==> config.mk <==
export PLATFORM = ihp-sg13g2
export DESIGN_NAME = vga_timing_gen
export DESIGN_NICKNAME = d
export VERILOG_FILES = /design/src/rtl/vga_timing_pkg.sv /design/src/rtl/vga_axis_counter.sv /design/src/rtl/vga_timing_gen.sv
export SDC_FILE = /design/constraint.sdc
export NUM_CORES = 1
export LEC_CHECK = 0
export ABC_AREA = 1
export BUFFER_PORTS_ARGS = -buffer_cell sg13g2_buf_2
export CORE_MARGIN = 20
export CORE_UTILIZATION = 44
export CTS_BUF_LIST = sg13g2_buf_8
export CTS_CLUSTER_DIAMETER = 200
export DETAILED_ROUTE_END_ITERATION = 16
export GPL_TIMING_DRIVEN = 0
export PLACE_DENSITY_LB_ADDON = 0.2
export SLEW_MARGIN = 40
export SYNTH_ARGS = -nofsm -noshare
export SYNTH_HDL_FRONTEND = slang
export SYNTH_SLANG_ARGS = --single-unit
export TNS_END_PERCENT = 20
==> constraint.sdc <==
create_clock -name clk -period 1.7 [get_ports clk]
set_input_delay 0.17 -clock clk [delete_from_list [all_inputs] [get_ports clk]]
set_output_delay 0.17 -clock clk [all_outputs]
set_load 0.02 [all_outputs]
==> src/rtl/vga_timing_pkg.sv <==
// ============================================================================
// vga_timing_pkg : 640x480@60 default timing constants and RGB332->RGB444 helper
// Revision 1.0
// ============================================================================
`default_nettype none

package vga_timing_pkg;

  localparam int H_ACTIVE_DEF = 640;
  localparam int H_FP_DEF     = 16;
  localparam int H_SYNC_DEF   = 96;
  localparam int H_BP_DEF     = 48;
  localparam int V_ACTIVE_DEF = 480;
  localparam int V_FP_DEF     = 10;
  localparam int V_SYNC_DEF   = 2;
  localparam int V_BP_DEF     = 33;

  localparam int H_TOTAL      = H_ACTIVE_DEF + H_FP_DEF + H_SYNC_DEF + H_BP_DEF;
  localparam int V_TOTAL      = V_ACTIVE_DEF + V_FP_DEF + V_SYNC_DEF + V_BP_DEF;
  localparam int H_SYNC_START = H_ACTIVE_DEF + H_FP_DEF;
  localparam int H_SYNC_END   = H_SYNC_START + H_SYNC_DEF;
  localparam int V_SYNC_START = V_ACTIVE_DEF + V_FP_DEF;
  localparam int V_SYNC_END   = V_SYNC_START + V_SYNC_DEF;

  typedef logic [7:0]  rgb332_t;
  typedef logic [11:0] rgb444_t;

  // Bit replication keeps full-scale codes at full scale (3'b111 -> 4'hF).
  function automatic rgb444_t rgb332_to_444(input rgb332_t c);
    return {c[7:5], c[7], c[4:2], c[4], c[1:0], c[1:0]};
  endfunction

endpackage

`default_nettype wire

==> src/rtl/vga_axis_counter.sv <==
// ============================================================================
// vga_axis_counter : enabled wrap counter with active-area and sync-window flags
// Revision 1.0
// ============================================================================
`default_nettype none

module vga_axis_counter #(
  parameter int TOTAL      = 800,
  parameter int ACTIVE     = 640,
  parameter int SYNC_START = 656,
  parameter int SYNC_END   = 752
) (
  input  logic       clk,
  input  logic       rst_n,
  input  logic       en,
  output logic [9:0] count,
  output logic       wrap,
  output logic       in_active,
  output logic       in_sync
);

  logic [9:0]  count_q;
  logic [9:0]  count_d;
  logic [10:0] count_ext;

  always_comb begin
    wrap    = en && (count_q == 10'(TOTAL - 1));
    count_d = count_q;
    if (wrap) begin
      count_d = '0;
    end else if (en) begin
      count_d = count_q + 10'd1;
    end
  end

  always_ff @(posedge clk or negedge rst_n) begin
    if (!rst_n) begin
      count_q <= '0;
    end else begin
      count_q <= count_d;
    end
  end

  // 11-bit compares so an end bound of 1024 stays representable.
  assign count_ext = {1'b0, count_q};
  assign count     = count_q;
  assign in_active = count_ext < 11'(ACTIVE);
  assign in_sync   = (count_ext >= 11'(SYNC_START)) && (count_ext < 11'(SYNC_END));

endmodule

`default_nettype wire

==> src/rtl/vga_timing_gen.sv <==
// ============================================================================
// vga_timing_gen : pixel-tick divider, raster counters, colour/sync output stage
// Revision 1.0
// ============================================================================
`default_nettype none

module vga_timing_gen
  import vga_timing_pkg::*;
#(
  parameter int CLK_DIV  = 4,
  parameter int H_ACTIVE = H_ACTIVE_DEF,
  parameter int H_FP     = H_FP_DEF,
  parameter int H_SYNC   = H_SYNC_DEF,
  parameter int H_BP     = H_BP_DEF,
  parameter int V_ACTIVE = V_ACTIVE_DEF,
  parameter int V_FP     = V_FP_DEF,
  parameter int V_SYNC   = V_SYNC_DEF,
  parameter int V_BP     = V_BP_DEF
) (
  input  logic       clk,
  input  logic       rst_n,
  input  logic [7:0] rgb_in,
  output logic [9:0] pix_x,
  output logic [8:0] pix_y,
  output logic       pix_valid,
  output logic [3:0] vga_r,
  output logic [3:0] vga_g,
  output logic [3:0] vga_b,
  output logic       hsync,
  output logic       vsync,
  output logic       frame_tick
);

  localparam int H_TOT  = H_ACTIVE + H_FP + H_SYNC + H_BP;
  localparam int V_TOT  = V_ACTIVE + V_FP + V_SYNC + V_BP;
  localparam int DIV_W  = $clog2(CLK_DIV);

  if (CLK_DIV < 2 || H_TOT > 1024 || V_TOT > 1024 || V_ACTIVE > 512) begin : g_param_check
    $error("vga_timing_gen: timing parameters out of range");
  end

  logic [DIV_W-1:0] div_cnt_q, div_cnt_d;
  logic             tick;
  logic [9:0]       h_cnt, v_cnt;
  logic             h_wrap, h_act, h_sync_w;
  logic             v_wrap, v_act, v_sync_w;
  rgb332_t          rgb_q, rgb_d;
  logic             hsync_q, hsync_d;
  logic             vsync_q, vsync_d;
  logic             frame_tick_q, frame_tick_d;
  rgb444_t          rgb444;

  assign tick = (div_cnt_q == DIV_W'(CLK_DIV - 1));

  vga_axis_counter #(
    .TOTAL      (H_TOT),
    .ACTIVE     (H_ACTIVE),
    .SYNC_START (H_ACTIVE + H_FP),
    .SYNC_END   (H_ACTIVE + H_FP + H_SYNC)
  ) u_h_cnt (
    .clk       (clk),
    .rst_n     (rst_n),
    .en        (tick),
    .count     (h_cnt),
    .wrap      (h_wrap),
    .in_active (h_act),
    .in_sync   (h_sync_w)
  );

  vga_axis_counter #(
    .TOTAL      (V_TOT),
    .ACTIVE     (V_ACTIVE),
    .SYNC_START (V_ACTIVE + V_FP),
    .SYNC_END   (V_ACTIVE + V_FP + V_SYNC)
  ) u_v_cnt (
    .clk       (clk),
    .rst_n     (rst_n),
    .en        (h_wrap),
    .count     (v_cnt),
    .wrap      (v_wrap),
    .in_active (v_act),
    .in_sync   (v_sync_w)
  );

  assign pix_valid = h_act && v_act;
  assign pix_x     = pix_valid ? h_cnt : '0;
  assign pix_y     = pix_valid ? v_cnt[8:0] : '0;

  // Output stage samples on tick so colour and syncs share one tick of latency.
  always_comb begin
    div_cnt_d    = tick ? '0 : div_cnt_q + DIV_W'(1);
    rgb_d        = rgb_q;
    hsync_d      = hsync_q;
    vsync_d      = vsync_q;
    if (tick) begin
      rgb_d   = pix_valid ? rgb_in : 8'h00;
      hsync_d = ~h_sync_w;
      vsync_d = ~v_sync_w;
    end
    frame_tick_d = h_wrap && !v_wrap && (v_cnt == 10'(V_ACTIVE - 1));
  end

  always_ff @(posedge clk or negedge rst_n) begin
    if (!rst_n) begin
      div_cnt_q    <= '0;
      rgb_q        <= '0;
      hsync_q      <= 1'b1;
      vsync_q      <= 1'b1;
      frame_tick_q <= 1'b0;
    end else begin
      div_cnt_q    <= div_cnt_d;
      rgb_q        <= rgb_d;
      hsync_q      <= hsync_d;
      vsync_q      <= vsync_d;
      frame_tick_q <= frame_tick_d;
    end
  end

  assign rgb444     = rgb332_to_444(rgb_q);
  assign vga_r      = rgb444[11:8];
  assign vga_g      = rgb444[7:4];
  assign vga_b      = rgb444[3:0];
  assign hsync      = hsync_q;
  assign vsync      = vsync_q;
  assign frame_tick = frame_tick_q;

endmodule

`default_nettype wire

==> ihp-sg13g2_excerpts/config.mk <==
# Some lines of ihp-sg13g2/config.mk
# A value set with ?= is a default, which the design's own settings replace.
export DONT_USE_CELLS += \
sg13g2_lgcp_1 \
sg13g2_sighold \
sg13g2_slgcp_1 \
sg13g2_dfrbp_2
export CORE_MARGIN ?= 17.5
export PLACE_DENSITY ?= 0.65
export MIN_ROUTING_LAYER    ?= Metal2
export MAX_ROUTING_LAYER    ?= Metal5
==> ihp-sg13g2_excerpts/tech.lef <==
# Some lines of ihp-sg13g2/lef/sg13g2_tech.lef
LAYER Metal1
  TYPE ROUTING ;
  DIRECTION HORIZONTAL ;
  PITCH 0.42 ;
  WIDTH 0.16 ;
END Metal1
LAYER Metal2
  TYPE ROUTING ;
  DIRECTION VERTICAL ;
  PITCH 0.48 ;
  WIDTH 0.20 ;
END Metal2
LAYER Metal3
  TYPE ROUTING ;
  DIRECTION HORIZONTAL ;
  PITCH 0.42 ;
  WIDTH 0.20 ;
END Metal3
LAYER Metal4
  TYPE ROUTING ;
  DIRECTION VERTICAL ;
  PITCH 0.48 ;
  WIDTH 0.20 ;
END Metal4
LAYER Metal5
  TYPE ROUTING ;
  DIRECTION HORIZONTAL ;
  PITCH 0.42 ;
  WIDTH 0.20 ;
END Metal5
# Some lines of ihp-sg13g2/lef/sg13g2_stdcell.lef
SITE CoreSite
  CLASS CORE ;
  SIZE 0.48 BY 3.78 ;
END CoreSite
==> ihp-sg13g2_excerpts/setRC.tcl <==
# Some lines of ihp-sg13g2/setRC.tcl
# Resistance in kohm and capacitance in pF, per um of wire. Final timing uses extracted values instead.
set_layer_rc -layer Metal2 -resistance 2.53519E-03 -capacitance 1.69121E-04
set_layer_rc -layer Metal3 -resistance 1.54329E-03 -capacitance 1.82832E-04
set_layer_rc -layer Metal4 -resistance 6.31424E-04 -capacitance 1.66454E-04
set_layer_rc -layer Metal5 -resistance 6.84051E-04 -capacitance 8.57431E-05
set_wire_rc -signal -resistance 2.07259E-03 -capacitance 1.73072E-04
set_wire_rc -clock -resistance 2.48603E-03 -capacitance 1.44812E-04
==> ihp-sg13g2_excerpts/cells.lib <==
/* An excerpt, not the whole library; the values are those that the flow read. Cells: for some kinds
   of gate, the type with the most total area after synthesis. It also covers part of the worst
   setup path after layout. Some of that path's arcs have their delay table, with only the index
   points near the path's slews and loads. Other cells, attributes and tables are omitted. */
/* ihp-sg13g2/lib/sg13g2_stdcell_typ_1p20V_25C.lib */
library (sg13g2_stdcell_typ_1p20V_25C) {
  delay_model : table_lookup;
  capacitive_load_unit (1,pf);
  leakage_power_unit : "1pW";
  time_unit : "1ns";
  voltage_unit : "1V";
  input_threshold_pct_fall : 50;
  input_threshold_pct_rise : 50;
  nom_temperature : 25;
  nom_voltage : 1.2;
  output_threshold_pct_fall : 50;
  output_threshold_pct_rise : 50;
  slew_lower_threshold_pct_fall : 20;
  slew_lower_threshold_pct_rise : 20;
  slew_upper_threshold_pct_fall : 80;
  slew_upper_threshold_pct_rise : 80;
  operating_conditions (sg13g2_stdcell_typ_1p20V_25C) {
    process : 1;
    temperature : 25;
    voltage : 1.2;
  }
  lu_table_template (TIMING_DELAY_7x7ds1) {
    variable_1 : input_net_transition;
    variable_2 : total_output_net_capacitance;
  }
  cell (sg13g2_buf_4) {
    area : 14.5152;
    pin (X) {
      direction : "output";
      function : "A";
      timing () {
        related_pin : "A";
        timing_sense : positive_unate;
        timing_type : combinational;
        cell_fall (TIMING_DELAY_7x7ds1) {
          index_1 ("0.0186, 0.0966");
          index_2 ("0.001, 0.0936");
          values ( \
            "0.0624446, 0.126646", \
            "0.0998451, 0.165055" \
          );
        }
      }
    }
    pin (A) {
      direction : "input";
      capacitance : 0.00370215;
    }
  }
  cell (sg13g2_dfrbpq_1) {
    area : 48.9888;
    cell_leakage_power : 510.516;
    pin (Q) {
      direction : "output";
      function : "IQ";
    }
    pin (CLK) {
      direction : "input";
      capacitance : 0.00276968;
    }
    pin (D) {
      direction : "input";
      capacitance : 0.00141962;
    }
    pin (RESET_B) {
      direction : "input";
      capacitance : 0.00508666;
    }
    ff (IQ,IQN) {
      clear : "RESET_B'";
      clocked_on : "CLK";
      next_state : "D";
    }
  }
  cell (sg13g2_dfrbpq_2) {
    area : 50.8032;
    pin (Q) {
      direction : "output";
      function : "IQ";
      timing () {
        related_pin : "CLK";
        timing_sense : non_unate;
        timing_type : rising_edge;
        cell_rise (TIMING_DELAY_7x7ds1) {
          index_1 ("0.0186, 0.0966");
          index_2 ("0.001, 0.0468");
          values ( \
            "0.167479, 0.239245", \
            "0.205028, 0.276785" \
          );
        }
      }
    }
    pin (CLK) {
      direction : "input";
      capacitance : 0.00277906;
    }
    pin (D) {
      direction : "input";
      capacitance : 0.00142328;
    }
    pin (RESET_B) {
      direction : "input";
      capacitance : 0.00513072;
    }
    ff (IQ,IQN) {
      clear : "RESET_B'";
      clocked_on : "CLK";
      next_state : "D";
    }
  }
  cell (sg13g2_inv_1) {
    area : 5.4432;
    cell_leakage_power : 63.0032;
    pin (Y) {
      direction : "output";
      function : "!(A)";
    }
    pin (A) {
      direction : "input";
      capacitance : 0.00286745;
    }
  }
  cell (sg13g2_inv_4) {
    area : 10.8864;
    pin (Y) {
      direction : "output";
      function : "!(A)";
      timing () {
        related_pin : "A";
        timing_sense : negative_unate;
        timing_type : combinational;
        cell_rise (TIMING_DELAY_7x7ds1) {
          index_1 ("0.0186, 0.0966");
          index_2 ("0.001, 0.0936");
          values ( \
            "0.01671, 0.0844096", \
            "0.031066, 0.126824" \
          );
        }
      }
    }
    pin (A) {
      direction : "input";
      capacitance : 0.0112211;
    }
  }
  cell (sg13g2_nand3_1) {
    area : 9.072;
    cell_leakage_power : 87.1848;
    pin (Y) {
      direction : "output";
      function : "!(A*B*C)";
    }
    pin (A) {
      direction : "input";
      capacitance : 0.00287977;
    }
    pin (B) {
      direction : "input";
      capacitance : 0.00300949;
    }
    pin (C) {
      direction : "input";
      capacitance : 0.00297917;
    }
  }
  cell (sg13g2_nor2_1) {
    area : 7.2576;
    cell_leakage_power : 82.9235;
    pin (Y) {
      direction : "output";
      function : "!(A+B)";
      timing () {
        related_pin : "B";
        timing_sense : negative_unate;
        timing_type : combinational;
        cell_fall (TIMING_DELAY_7x7ds1) {
          index_1 ("0.0186, 0.0966");
          index_2 ("0.001, 0.0234");
          values ( \
            "0.0219387, 0.0737406", \
            "0.0431965, 0.119781" \
          );
        }
      }
    }
    pin (A) {
      direction : "input";
      capacitance : 0.00304068;
    }
    pin (B) {
      direction : "input";
      capacitance : 0.00291906;
    }
  }
}
### The excerpt's cells in the synthesized netlist

Cells by type
* dfrbpq_1: count 33, area 1616.6 µm²
* nor2_1: count 29, area 210.5 µm²
* nand3_1: count 18, area 163.3 µm²
* inv_1: count 27, area 147.0 µm²
* inv_4: count 1, area 10.9 µm²
* other types (16): count 88, area 883.6 µm²
* all cells: count 196, area 3031.9 µm²

### Cell delays on the worst setup path of the routed design

With extracted wires. A load is pins plus wire; the timer also models wire resistance, so a delay can differ from the table's value at that load.

* path kind: register to output
* clock arrival at the launching flip-flop: 0.1645 ns

Arcs
* dfrbpq_2: arc CLK to Q, edges rise to rise, input wire delay 0.0000 ns, slew at the input 0.0256 ns, load 0.0153 pF, cell delay 0.1931 ns, output arrival 0.3576 ns
* nand2_2: arc B to Y, edges rise to fall, input wire delay 0.0003 ns, slew at the input 0.0441 ns, load 0.0067 pF, cell delay 0.0543 ns, output arrival 0.4122 ns
* inv_2: arc A to Y, edges fall to rise, input wire delay 0.0001 ns, slew at the input 0.0368 ns, load 0.0123 pF, cell delay 0.0395 ns, output arrival 0.4518 ns
* nand3_1: arc A to Y, edges rise to fall, input wire delay 0.0001 ns, slew at the input 0.0343 ns, load 0.0116 pF, cell delay 0.1144 ns, output arrival 0.5662 ns
* buf_1: arc A to X, edges fall to fall, input wire delay 0.0002 ns, slew at the input 0.1197 ns, load 0.0066 pF, cell delay 0.1058 ns, output arrival 0.6722 ns
* nor2_2: arc B to Y, edges fall to rise, input wire delay 0.0001 ns, slew at the input 0.0327 ns, load 0.0118 pF, cell delay 0.0687 ns, output arrival 0.7410 ns
* nor2_2: arc B to Y, edges rise to fall, input wire delay 0.0001 ns, slew at the input 0.0691 ns, load 0.0167 pF, cell delay 0.0606 ns, output arrival 0.8017 ns
* buf_4: arc A to X, edges fall to fall, input wire delay 0.0002 ns, slew at the input 0.0445 ns, load 0.0430 pF, cell delay 0.1037 ns, output arrival 0.9057 ns
* inv_4: arc A to Y, edges fall to rise, input wire delay 0.0010 ns, slew at the input 0.0468 ns, load 0.0157 pF, cell delay 0.0342 ns, output arrival 0.9408 ns
* buf_4: arc A to X, edges rise to rise, input wire delay 0.0003 ns, slew at the input 0.0276 ns, load 0.0450 pF, cell delay 0.1112 ns, output arrival 1.0522 ns
* buf_8: arc A to X, edges rise to rise, input wire delay 0.0009 ns, slew at the input 0.0596 ns, load 0.0206 pF, cell delay 0.0834 ns, output arrival 1.1366 ns
* buf_4: arc A to X, edges rise to rise, input wire delay 0.0001 ns, slew at the input 0.0253 ns, load 0.0466 pF, cell delay 0.1114 ns, output arrival 1.2480 ns
* nor2_1: arc B to Y, edges rise to fall, input wire delay 0.0009 ns, slew at the input 0.0612 ns, load 0.0067 pF, cell delay 0.0502 ns, output arrival 1.2991 ns
* buf_2: arc A to X, edges fall to fall, input wire delay 0.0001 ns, slew at the input 0.0406 ns, load 0.0222 pF, cell delay 0.0997 ns, output arrival 1.3989 ns

* arrival: 1.3992 ns
* data required time: 1.5300 ns
* path slack: 0.1308 ns

==> metrics <==
net count after synthesis 206; detailed-route via count 1,496; gate count of the mapped netlist 196; count of final setup violators 0; sum of routed wire length over all layers 6.37 mm; Cell Area, Placed 0.00351 mm^2; clock network fraction of total power 36.6%; critical path required time 1.53 ns; max capacitance violation total 0; global-route congestion overflow total 0; switching power total 0.261 mW; cell types with the highest counts after synthesis sg13g2_dfrbpq_1 (33), sg13g2_nor2_1 (29), sg13g2_inv_1 (27); Synth warnings 1; crit path time final 1.57 ns; setup repair after global routing missed its margin no; fin area 0.00393 mm^2; layout overhead on the synthesized area 29.6%; first-pass GRT wire length 10.1 mm; setup tns final 0 ns; worst skew pair latency 0.17 ns; Pwr Density 439 mW/mm^2; number of nets in the final layout 289; tap cells 0; CTS tree built; mean cell area of the mapped netlist 15.5 um^2; Slew Limit Fails 0; highest net fanout along the worst path 8; Placed Cells incl. Taps 251; number of cells in the finished layout apart from fillers 284; Slew @ Worst Pin 0.239 ns; setup slack at placement -0.0640 ns; die outline area 0.0151 mm^2; H-tree depth 3; number of max-fanout violations in the final report 0; Cell Area, Synth 0.00303 mm^2; detailed router's first-iteration violation count 71; fraction of power spent switching nets 15.1%; Setup WS post-layout 0.131 ns; Hold/Removal Path Class in -> reg; critical path capture point type output pin; detailed-routed wire length on Metal4 125 um; number of buffers created by CTS 9; sequential cell fraction of total power 60.8%; GR Util All Layers 5.95%; largest clock skew in the final design 0.00290 ns; site row count 21; leakage 186 nW; top cells by area, synth sg13g2_dfrbpq_1 (53%), sg13g2_nor2_1 (6.9%), sg13g2_nand3_1 (5.4%); Max-Slew Margin vs Limit 90.5%; number of distinct library cells after synthesis 21; fmax 0.637 GHz; drt via density 5.27; worst setup path category reg -> out; most frequent cell after synthesis sg13g2_dfrbpq_1; final number of hold-violating endpoints 0; Clock Sinks 33; first-pass iteration count of the detailed router 4; count of antenna diodes in the layout 0; clock root buffer master sg13g2_buf_8; Die Height 123 um; initial antenna violation count 0; GP Congestion 0.503; combinational group share of total power 2.7%; CP Data Arrival Time 1.40 ns; routed length on Metal2 3.56 mm; uppermost layer routed Metal4; Metal3 wire len 2.68 mm; drt drc 0; largest buffer count on any clock path 2; number of routed nets with antenna violations 0; fraction of the yosys area taken by sequential cells 53.3%; startpoint kind of the worst setup timing path flop; quantity of I/O buffers inserted on ports 44; Std-Cell Core Area 0.00655 mm^2; average wire per standard cell 22.4 um; cell accounting for the most synthesized area sg13g2_dfrbpq_1; horizontal die dimension 123 um; count of pins on the block boundary 45; fraction of the cycle the final worst path needs 92.3%; hold buffer count at cts 0; DPL Wire Length 4.74 mm; Max rail drop VDD 3.37 mV; clock slew at reported path FFs 0.03 ns; number of fill cells in the layout 363; number of global-route vias before repair 1,599; area share of the leading cell type in the synthesized netlist 53.3%; starting utilization of the core area 46.3%; cell internal pwr 1.46 mW; status complete, no violations; share of cells above drive strength 1 27.8%; largest net degree at the start of global routing 9; synthesized flop and latch total 33; Most used DFF post-synth sg13g2_dfrbpq_1
## placed cells by master, fill, tap and decap left out, drive strengths merged
cell    synthesis  routed
xor2            2       2
buf             8      89
inv            31      38
nand3          18      18
nor2b          10      10
xnor2           9       9
nand2          22      22
nor4            5       5
dfrbpq         33      33
nor3            5       5
nor2           33      33
o21ai          12      12
and3            1       1
a21oi           5       5
nand4           2       2
## power by group through the flow
stage	registers [mW]	logic, mW	clock network (mW)
6_report	1.05	0.0458	0.631
5_1_grt	1.05	0.0495	0.669
4_1_cts	1.05	0.0468	0.638
3_5_place_dp	1.06	0.0465	0
3_3_place_gp	1.06	0.0432	0
2_1_floorplan	1.06	0.00944	0
## final timing paths
check                                  from          endpoint  slack (ns)  cells after the start
setup / recovery           u_v_cnt.count[8]          pix_y[4]        0.13                     13
hold / removal                    rgb_in[2]          rgb_q[2]        0.17                      3
setup reg to reg           u_v_cnt.count[8]        frame_tick        0.16                     17
hold reg to reg                div_cnt_q[1]      div_cnt_q[1]        0.27                      1
max in group asynchronous             rst_n  u_h_cnt.count[3]        1.06                      3
min in group asynchronous             rst_n  u_h_cnt.count[4]        0.34                      2
## flip-flops by register name, indices dropped and copies added (netlist names)
signal         count
hsync              1
vsync              1
u_h_cnt.count     10
div_cnt_q          2
u_v_cnt.count     10
rgb_q              8
frame_tick         1
## metrics by stage
stage / util, % / total power [mW] / hold WS, ns
after floorplan: - / 1.07 / 0.258
after global placement: 52.4 / 1.10 / 0.267
after detailed placement: 53.6 / 1.10 / 0.273
after CTS: 59.3 / 1.73 / 0.165
after global routing: 60.0 / 1.77 / 0.163
final: 60.0 / 1.72 / 0.174
## routing by layer
metal	GRT usage [%]	vias up
Metal1	-	819
Metal2	15.8	653
Metal3	8.84	24
Metal4	0	0
Metal5	0	-
## critical path, stage by stage, from the launching register on
cell             delay, ns
sg13g2_dfrbpq_2       0.19
sg13g2_nand2_2        0.05
sg13g2_inv_2          0.04
sg13g2_nand3_1        0.11
sg13g2_buf_1          0.11
sg13g2_nor2_2         0.07
sg13g2_nor2_2         0.06
sg13g2_buf_4          0.10
sg13g2_inv_4          0.03
sg13g2_buf_4          0.11
sg13g2_buf_8          0.08
sg13g2_buf_4          0.11
sg13g2_nor2_1         0.05
sg13g2_buf_2          0.10
## cell families after synthesis
logic type / Yosys count / synth area share [%]
XOR/XNOR: 11 / 5.27
buffers and inverters: 39 / 8.92
AO/OA/AOI/OAI: 17 / 5.09
AND/OR/NAND/NOR: 96 / 27.4
flip-flops: 33 / 53.3
## timing repair
| action | 4_1_cts | 5_1_grt |
|---|---|---|
| pin swaps | 0 | 1 |
| hold endpoints to repair | 0 | 0 |
| endpoints found under the setup margin | 10 | 9 |
| gates resized for setup | 5 | 7 |
| setup buffers | 15 | 4 |
## final cells by class
type | instances | area [um^2] | area share (%)
inverters | 31 | 181 | 4.62
flip-flops and latches | 33 | 1620 | 41.2
repair buffers | 72 | 624 | 15.9
clock buffers | 9 | 212 | 5.40
plain buffers | 8 | 90.7 | 2.31
multi-input cells | 124 | 1160 | 29.6
clock inverters | 7 | 38.1 | 0.970
Note: power is estimated with default switching activity, not from simulation.
